==> src/rtl/alu_pkg.sv <==
// Shared definitions for the shared-ALU controller: widths, ALU control
// codes, controller state encoding and the opcode legality check.
package alu_pkg;

  localparam int DATA_W = 32;
  localparam int OP_W   = 3;

  localparam logic [OP_W-1:0] OP_AND = 3'b000;
  localparam logic [OP_W-1:0] OP_ADD = 3'b010;
  localparam logic [OP_W-1:0] OP_SUB = 3'b110;

  localparam logic [1:0] ST_IDLE = 2'd0;
  localparam logic [1:0] ST_EXEC = 2'd1;
  localparam logic [1:0] ST_RESP = 2'd2;

  function automatic logic is_legal_op(input logic [OP_W-1:0] op);
    return (op == OP_ADD) || (op == OP_SUB) || (op == OP_AND);
  endfunction

endpackage

==> src/rtl/alu_share_ctrl_alu.sv <==
// The shared 32-bit ALU: ADD, SUB and AND, with a zero result for any
// other control code. Purely combinational; results wrap modulo 2^DATA_W.
module alu
  import alu_pkg::*;
#(
  parameter int W = alu_pkg::DATA_W
) (
  input  logic [W-1:0]    a,
  input  logic [W-1:0]    b,
  input  logic [OP_W-1:0] alu_control,
  output logic [W-1:0]    result
);

  // Select the operation; unsupported codes produce zero.
  always_comb begin
    result = '0;
    case (alu_control)
      OP_ADD:  result = a + b;
      OP_SUB:  result = a - b;
      OP_AND:  result = a & b;
      default: result = '0;
    endcase
  end

endmodule

==> src/rtl/alu_share_ctrl.sv <==
// Shares one ALU between two requesters with round-robin arbitration.
// One operation in flight: IDLE accepts, EXEC computes from latched
// operands, RESP holds the registered response until it is consumed.
module alu_share_ctrl #(
  parameter int DATA_W = alu_pkg::DATA_W,
  parameter int OP_W   = alu_pkg::OP_W
) (
  input  logic              clk,
  input  logic              reset,
  input  logic              req0_valid,
  output logic              req0_ready,
  input  logic [DATA_W-1:0] req0_a,
  input  logic [DATA_W-1:0] req0_b,
  input  logic [OP_W-1:0]   req0_op,
  input  logic              req1_valid,
  output logic              req1_ready,
  input  logic [DATA_W-1:0] req1_a,
  input  logic [DATA_W-1:0] req1_b,
  input  logic [OP_W-1:0]   req1_op,
  output logic              rsp_valid,
  input  logic              rsp_ready,
  output logic [DATA_W-1:0] rsp_result,
  output logic              rsp_id,
  output logic              rsp_illegal
);
  import alu_pkg::*;

  logic [1:0]        state_q, state_d;
  logic              last_grant_q, last_grant_d;
  logic [DATA_W-1:0] a_q, a_d;
  logic [DATA_W-1:0] b_q, b_d;
  logic [OP_W-1:0]   op_q, op_d;
  logic              id_q, id_d;
  logic              rsp_valid_q, rsp_valid_d;
  logic [DATA_W-1:0] rsp_result_q, rsp_result_d;
  logic              rsp_id_q, rsp_id_d;
  logic              rsp_illegal_q, rsp_illegal_d;

  logic              grant_vld;
  logic              grant_id;
  logic [DATA_W-1:0] alu_result;

  alu #(
    .W(DATA_W)
  ) u_alu (
    .a          (a_q),
    .b          (b_q),
    .alu_control(op_q),
    .result     (alu_result)
  );

  // Round-robin pick: a lone requester wins, a tie goes to the one not served last.
  always_comb begin
    grant_vld = 1'b0;
    grant_id  = 1'b0;
    if (req0_valid && req1_valid) begin
      grant_vld = 1'b1;
      grant_id  = ~last_grant_q;
    end else if (req0_valid) begin
      grant_vld = 1'b1;
      grant_id  = 1'b0;
    end else if (req1_valid) begin
      grant_vld = 1'b1;
      grant_id  = 1'b1;
    end
  end

  assign req0_ready = (state_q == ST_IDLE) && grant_vld && !grant_id;
  assign req1_ready = (state_q == ST_IDLE) && grant_vld && grant_id;

  // Next-state and datapath updates for accept, execute and response hold.
  always_comb begin
    state_d       = state_q;
    last_grant_d  = last_grant_q;
    a_d           = a_q;
    b_d           = b_q;
    op_d          = op_q;
    id_d          = id_q;
    rsp_valid_d   = rsp_valid_q;
    rsp_result_d  = rsp_result_q;
    rsp_id_d      = rsp_id_q;
    rsp_illegal_d = rsp_illegal_q;
    case (state_q)
      ST_IDLE: begin
        if (grant_vld) begin
          a_d          = grant_id ? req1_a  : req0_a;
          b_d          = grant_id ? req1_b  : req0_b;
          op_d         = grant_id ? req1_op : req0_op;
          id_d         = grant_id;
          last_grant_d = grant_id;
          state_d      = ST_EXEC;
        end
      end
      ST_EXEC: begin
        rsp_result_d  = alu_result;
        rsp_id_d      = id_q;
        rsp_illegal_d = !is_legal_op(op_q);
        rsp_valid_d   = 1'b1;
        state_d       = ST_RESP;
      end
      ST_RESP: begin
        if (rsp_ready) begin
          rsp_valid_d = 1'b0;
          state_d     = ST_IDLE;
        end
      end
      default: begin
        state_d = ST_IDLE;
      end
    endcase
  end

  // State and datapath registers with synchronous reset.
  always_ff @(posedge clk) begin
    if (reset) begin
      state_q       <= ST_IDLE;
      last_grant_q  <= 1'b1;
      a_q           <= '0;
      b_q           <= '0;
      op_q          <= '0;
      id_q          <= 1'b0;
      rsp_valid_q   <= 1'b0;
      rsp_result_q  <= '0;
      rsp_id_q      <= 1'b0;
      rsp_illegal_q <= 1'b0;
    end else begin
      state_q       <= state_d;
      last_grant_q  <= last_grant_d;
      a_q           <= a_d;
      b_q           <= b_d;
      op_q          <= op_d;
      id_q          <= id_d;
      rsp_valid_q   <= rsp_valid_d;
      rsp_result_q  <= rsp_result_d;
      rsp_id_q      <= rsp_id_d;
      rsp_illegal_q <= rsp_illegal_d;
    end
  end

  assign rsp_valid   = rsp_valid_q;
  assign rsp_result  = rsp_result_q;
  assign rsp_id      = rsp_id_q;
  assign rsp_illegal = rsp_illegal_q;

endmodule

==> config.mk <==
export PLATFORM = asap7
export DESIGN_NAME = alu_share_ctrl
export DESIGN_NICKNAME = d
export VERILOG_FILES = /design/src/rtl/alu_pkg.sv /design/src/rtl/alu_share_ctrl_alu.sv /design/src/rtl/alu_share_ctrl.sv
export SDC_FILE = /design/constraint.sdc
export NUM_CORES = 1
export LEC_CHECK = 0
export BUFFER_PORTS_ARGS = -buffer_cell BUFx2_ASAP7_75t_R
export CAP_MARGIN = 40
export CELL_PAD_IN_SITES_DETAIL_PLACEMENT = 0
export CELL_PAD_IN_SITES_GLOBAL_PLACEMENT = 1
export CORE_ASPECT_RATIO = 0.75
export CORE_MARGIN = 2.5
export CORE_UTILIZATION = 49
export CORNER = BC
export CTS_CLUSTER_DIAMETER = 30
export DETAILED_ROUTE_END_ITERATION = 16
export PLACE_DENSITY_LB_ADDON = 0.08
export SETUP_SLACK_MARGIN = 5.0
export SYNTH_ARGS = -nofsm -noshare
export SYNTH_HDL_FRONTEND = slang
export SYNTH_SLANG_ARGS = --single-unit
==> constraint.sdc <==
# times in ps, capacitances in fF
create_clock -name clk -period 1000 [get_ports clk]
set_input_delay 100 -clock clk [delete_from_list [all_inputs] [get_ports clk]]
set_output_delay 100 -clock clk [all_outputs]
set_load 2 [all_outputs]
==> results of run 1 <==
==> cells by family after synthesis <==
family	after synthesis
xor gates and xnor gates	80
DFF	106
and+or+nand+nor	378
AOI/OAI and AO/OA	349
adders and majority gates	18
buffers and inverters	182
==> worst max-delay path: cells and delay by family (launching register included) <==
family          cells  cell delay [ps]
compound gates      7              159
xor+xnor            1               19
fa+ha+maj           1               30
buf+inv             1               83
flops               1               85
simple gates        3               84
==> per-stage QoR <==
stage / total power (W) / utilization / cells / setup slack (ps) / hold WS (ps)
after detailed placement: 0.000556 / 0.532 / 1303 / 531 / 40.7
after CTS: 0.000672 / 0.543 / 1319 / 528 / 41.6
after global placement: 0.000553 / 0.528 / 1299 / 535 / 40.3
final: 0.000673 / 0.543 / 1319 / 523 / 41.5
after floorplan: 0.000515 / - / 1113 / 651 / 39.0
after global routing: 0.000692 / 0.543 / 1319 / 512 / 43.3
==> registers in the layout, summed over array words and instances, names as in the netlist <==
| name | cells |
|---|---|
| state_q | 2 |
| op_q | 3 |
| a_q | 32 |
| rsp_valid | 1 |
| last_grant_q | 1 |
| rsp_illegal | 1 |
| b_q | 32 |
| rsp_id | 1 |
| id_q | 1 |
| rsp_result | 32 |
==> power groups by stage <==
stage | registers, W | logic, W | clock network [W]
after floorplan | 0.000205 | 0.000310 | 0
after global placement | 0.000224 | 0.000329 | 0
after detailed placement | 0.000224 | 0.000332 | 0
after CTS | 0.000218 | 0.000333 | 0.000121
after global routing | 0.000220 | 0.000347 | 0.000125
final | 0.000219 | 0.000335 | 0.000120
==> final cells by class <==
type                       count  area (sq um)  area share
clock buffer                  12          1.91      0.0127
clock inverter                 4          1.09     0.00728
inverter                      84          3.70      0.0247
multi-input combinational    825          95.5       0.636
sequential                   106          30.9       0.206
tap                          106          3.09      0.0206
timing repair buffer         182          14.0      0.0933
==> how the worst max path moves through the flow <==
stage                      to  slack (ps)  depth (start not counted)
2_1_floorplan  rsp_result[28]         651                         12
5_1_grt        rsp_result[20]         512                         13
4_1_cts        rsp_result[20]         528                         13
3_5_place_dp   rsp_result[28]         531                         13
6_report       rsp_result[20]         523                         13
3_3_place_gp   rsp_result[28]         535                         13
==> placed cells by master (no fill, tap or decap), drive strengths merged, types with 32 or more instances in the layout <==
cell type / instances
NOR2: 49
BUF: 194
NAND2: 34
XNOR2: 51
DFFHQN: 106
AND4: 32
OA21: 73
AO32: 44
AND2: 87
INV: 85
AO21: 49
OR3: 75
OA211: 47
==> metal layers <==
| metal | track usage | vias to the layer above | wire length [um] | share of wire |
|---|---|---|---|---|
| M1 | - | 4281 | - | - |
| M2 | 0.266 | 6154 | 1800 | 0.44 |
| M3 | 0.136 | 964 | 1420 | 0.35 |
| M4 | 0.0663 | 102 | 720 | 0.18 |
| M5 | 0.0231 | 2 | 141 | 0.035 |
| M6 | 0 | 0 | 0 | 0 |
| M7 | 0 | - | 0 | 0 |
==> results.toml, run 1 <==
[timing]
fin_skew_ps = 5.59
post-route-min-period_ps = 477
rsz0062_at_grt = "false"
hold_viol_final = 0
fmax_mhz = 2100
post-route-period-util = 0.477
maxSlewViolCount = 0
tns_ps = 0
setup_viol = 0
worst_pin_slew_ps = 150
relSlewSlack = 0.532

[worst_setup_path]
cp_max_fo = 25
crit_type = "flop to flop"
cp_slowest_stage_delay_ps = 85
slowest_stage = "DFFHQNx1"
reg2reg_depth = 13
start_kind = "flop"
worstPathCellList = "INVx1, OR4x1, NAND3x1, FAx1, NAND2x1, AO221x1, AO32x1, AOI211x1, OA21x2, OA31x2, XNOR2x2, OA211x2, AOI211x1"
ff2ff_setup_slack_ps = 523
cp-startpoint = "op_q[0]"
r2r_end = "rsp_result[20]"
critPathArrivalTime_ps = 516
reg2reg_from = "op_q[0]"
cp_data_required_time_ps = 1040
crit_path_end_kind = "flop"
crit_top_cell = "AOI211x1"

[layout]
areaGrowthSynthToFinish_pct = 8.65
n_antenna_cell = 0
num-nets-final = 1348
fin_area_sq_um = 150
drive_gt1_frac = 0.494
fillers = 1572

[global_routing]
grt_overflow_total = 0
grt.total_usage = 0.0986
grt_max_degree = 52
first_global_vias = 9816
grt_pass1_wl_um = 5910

[logic_synthesis]
yosysWarnings = 1
synthSimpleGateAreaFrac = 0.259
synth_top_area_frac = 0.224
synthAdderAreaFrac = 0.0176
synth_compound_area_frac = 0.321
synth_comb_area_leader = "compound AO/OA/AOI/OAI gates"
synth.avg_cell_area_sq_um = 0.124
synth_xor_area_frac = 0.0932
synth.ff_latch_count = 106
synth_fp_nets = 1253
async_flop_share = 0
ys_seq_area_frac = 0.224
synth_commonest_cells = "DFFHQNx1 (106), AND2x2 (87), INVx1 (83), BUFx2 (76)"
ys_top_cells_by_area = "DFFHQNx1 (22%), XNOR2x2 (5.6%), AND2x2 (5.5%), OA21x2 (5.4%), OR3x1 (4.6%)"
synth_ff_type = "DFFHQNx1"
ys_types = 51
yosys.area.top_type = "DFFHQNx1"
yosysMostFrequentCell = "DFFHQNx1"
synth_area_sq_um = 138
netlist_instances = 1113

[detailed_routing]
via_count = 11500
drt_first_pass_iters = 4
drtIter0Drc = 356
ant_nets = 0
wire_per_inst_um = 3.09
via_per_inst = 8.72
drt_drc_violations_left = 0
wirelength_um = 4080

[floorplan]
die_y_um = 19.5
start_util = 0.500
die_w_um = 24.4
floorplan.rows = 53
ioPinCount = 176
die_area_sq_um = 477
fp.coreArea_sq_um = 277

[clock_network]
cts-root-buf = "BUFx4"
clk_path_buf_depth = 2
clkSinkCount = 106
clk_latency_ps = 55
cts.repair.resized = 0
post-cts-setup-buffers = 0
cts_tree = "built"
clkTransAtPathRegs_ps = 27
cts_made_buffers = 9
cts-hold-fix-buffers = 0
htreeDepth = 3

[worst_hold_path]
holdPathStages = 1
holdPathEnd = "rsp_result[18]"
hold_path.class = "flop to flop"
min_from = "rsp_result[18]"

[power]
p_seq_frac = 0.325
internal_power_w = 0.000413
ir_drop_uv = 1530
p_clk_frac = 0.178
powerDensity_nw_per_um2 = 4480
p_sw_frac = 0.387
combPwrFrac = 0.497
switchingPower_w = 0.000261
p_leak_nw = 99.2

[placed_design]
place_area_sq_um = 147
portBuffers = 175
dp_hpwl_um = 3210
gp_congestion = 0.587

[outcome]
outcome = "complete, no violations"

[job]
maxCapViolations = 0
No activity file was read; power rests on OpenSTA's default activity.
==> run 2, diff against run 1 <==
--- a/config.mk
+++ b/config.mk
@@ -5,13 +5,14 @@
 export SDC_FILE = /design/constraint.sdc
 export NUM_CORES = 1
 export LEC_CHECK = 0
+export ABC_AREA = 1
 export BUFFER_PORTS_ARGS = -buffer_cell BUFx2_ASAP7_75t_R
 export CAP_MARGIN = 40
 export CELL_PAD_IN_SITES_DETAIL_PLACEMENT = 0
 export CELL_PAD_IN_SITES_GLOBAL_PLACEMENT = 1
 export CORE_ASPECT_RATIO = 0.75
 export CORE_MARGIN = 2.5
-export CORE_UTILIZATION = 49
+export CORE_UTILIZATION = 45
 export CORNER = BC
 export CTS_CLUSTER_DIAMETER = 30
 export DETAILED_ROUTE_END_ITERATION = 16
==> constraint.sdc (replaced) <==
# times in ps, capacitances in fF
create_clock -name clk -period 450 [get_ports clk]
set_input_delay 45 -clock clk [delete_from_list [all_inputs] [get_ports clk]]
set_output_delay 45 -clock clk [all_outputs]
set_load 2 [all_outputs]
==> run 2 against run 1 <==
  * Non-clock buffer count grew 6
  * Utilization decreased by 3.1 points
  * Flip-flop and latch count stayed put
  * Sequential share of layout area fell by 2.0 points
  * Total power increased by 120%
  * Critical endpoint is now rsp_result[31]
==> results.toml, run 2 <==
[clock_network]
cts_made_buffers = 9
cts-hold-fix-buffers = 0
htreeDepth = 3
cts-root-buf = "BUFx4"
clkTransAtPathRegs_ps = 29
clk_latency_ps = 56
clkSinkCount = 106
cts.repair.resized = 0
post-cts-setup-buffers = 0
cts_tree = "built"
clk_path_buf_depth = 2

[worst_setup_path]
cp_data_required_time_ps = 495
cp.depth = 17
slowest_stage = "DFFHQNx1"
worstPathCellList = "NAND2x2, NOR2x2, NAND2x2, NOR2x1, AOI21x1, NOR2x1, NAND2x1, NAND2x1, XOR2x2, NOR2x2, NAND2x2, NOR2x2, NAND2x1, NOR2x1, NOR3x1, OAI21x1, AOI21x1"
crit_end = "rsp_result[31]"
cp_slowest_stage_delay_ps = 54
reg2reg_from = "b_q[0]"
critPathArrivalTime_ps = 430
crit_path_end_kind = "flop"
r2r_end = "rsp_result[31]"
cp_max_fo = 10
reg2reg_depth = 17
cp-startpoint = "b_q[0]"
path_buf_inv = 0
ff2ff_setup_slack_ps = 65
cp_top_family = "simple AND/OR/NAND/NOR gates"
crit_type = "flop to flop"
start_kind = "flop"

[timing]
fin_skew_ps = 4.96
hold_viol_final = 0
fmax_mhz = 2600
post-route-min-period_ps = 385
setup_viol = 0
rsz0062_at_grt = "false"
post-route-period-util = 0.855
tns_ps = 0
whs_ps = 12.6
maxSlewViolCount = 0
relSlewSlack = 0.607
worst_pin_slew_ps = 126

[job]
maxCapViolations = 0

[layout]
final_cell_mix = "INVx1 (188), BUFx2 (175), NOR2x1 (163)"
n_antenna_cell = 0
regArea_sq_um = 30.9
areaGrowthSynthToFinish_pct = 10.2
fin_cells = 1622
multi_input_area_sq_um = 106
final_common_cell = "INVx1"
drive_gt1_frac = 0.296
final_util = 0.512
num-nets-final = 1643
fillers = 1876

[detailed_routing]
drt-m2-wl_um = 1880
wire_per_inst_um = 2.60
route.m3.wl_um = 1590
drtIter0Drc = 207
drt_drc_violations_left = 0
drt_first_pass_iters = 4
dr_wl_m4_um = 550
via_count = 12000
wirelength_um = 4220
via_per_inst = 7.38
ant_nets = 0

[logic_synthesis]
synth_fp_nets = 1503
yosys.area.top_type = "DFFHQNx1"
ys_types = 36
ys_top_cells_by_area = "DFFHQNx1 (21%), AOI21x1 (9.6%), NOR2x1 (9.5%), OAI21x1 (8.1%), NAND2x1 (7.8%)"
netlist_instances = 1363
synth_commonest_cells = "INVx1 (189), NOR2x1 (163), NAND2x1 (134), AOI21x1 (124), DFFHQNx1 (106)"
yosysWarnings = 1
ys_seq_area_frac = 0.205
synth_ff_type = "DFFHQNx1"
synth_top_area_frac = 0.205
yosysMostFrequentCell = "INVx1"
synth.ff_latch_count = 106
synth.avg_cell_area_sq_um = 0.110
synth_area_sq_um = 151
async_flop_share = 0

[floorplan]
die_area_sq_um = 544
floorplan.rows = 57
fp.coreArea_sq_um = 324
ioPinCount = 176
die_w_um = 26.1
die_y_um = 20.8
start_util = 0.465

[placed_design]
gp_congestion = 0.594
dp_cells = 1606
dp_hpwl_um = 3530
portBuffers = 175

[power]
ir_drop_uv = 2780
powerDensity_nw_per_um2 = 8780
p_total_w = 0.00146
p_leak_nw = 101

[outcome]
outcome = "complete, no violations"

[global_routing]
use_m2 = 0.238
grt_pass1_wl_um = 6140
busiest_layer = "M2"
grt_util_m4 = 0.0479
first_global_vias = 10400
gr-usage-m3 = 0.141
grt_max_degree = 51
grt_overflow_total = 0
grt.total_usage = 0.0917

[worst_hold_path]
hold_path.class = "input pin to flop"
## run 2: kinds of logic (layout without fill, tap and decap cells)
| kind of cell | Yosys count | in the layout | synth area share |
|---|---|---|---|
| adders and majority gates | 2 | 2 | 0.00223 |
| and+or+nand+nor | 514 | 514 | 0.337 |
| buffers and inverters | 264 | 409 | 0.0927 |
| AOI/OAI and AO/OA | 452 | 452 | 0.337 |
| DFF | 106 | 106 | 0.205 |
| xor gates and xnor gates | 25 | 25 | 0.0266 |
## run 2: per-stage QoR
stage | setup WS, ps | cell area, sq um
final | 65.2 | 166
after global routing | 48.8 | 166
after CTS | 69.0 | 166
after detailed placement | 69.2 | 163
after global placement | 70.6 | 163
after floorplan | 106 | 151
## run 2: worst reg2reg max path, delay by kind of cell, from the launching register on
kind,cells,stage delay [ps]
AO/OA/AOI/OAI,3,48
XOR/XNOR,1,32
flip-flops,1,54
AND/OR/NAND/NOR,13,241
## run 2: how the worst min path moves through the flow
stage               cells after the start        from      end
global route                            3  req1_a[25]  a_q[25]
CTS                                     3  req1_a[21]  a_q[21]
detailed placement                      1      rsp_id   rsp_id
finish                                  3  req1_a[21]  a_q[21]
global placement                        1      rsp_id   rsp_id
floorplan                               1      rsp_id   rsp_id
## run 2: cell type report
class	count	area share
repair buffers	188	0.0858
clock buffers	10	0.00694
flip-flops and latches	106	0.186
clock inverters	6	0.00826
inverters	205	0.0556
well taps	114	0.0200
multi-input cells	993	0.637
## run 2: routing by layer
metal	part of all wire	vias up
M4	0.13	132
M6	0	0
M3	0.38	694
M2	0.45	6414
M1	-	4735
M5	0.047	0
M7	0	-
## run 2: power breakdown
part	total, W	internal [W]	switching (W)
clock	0.000231	0.0000794	0.000151
sequential	0.000452	0.000406	0.0000468
combinational	0.000774	0.000297	0.000477
total	0.00146	0.000782	0.000675
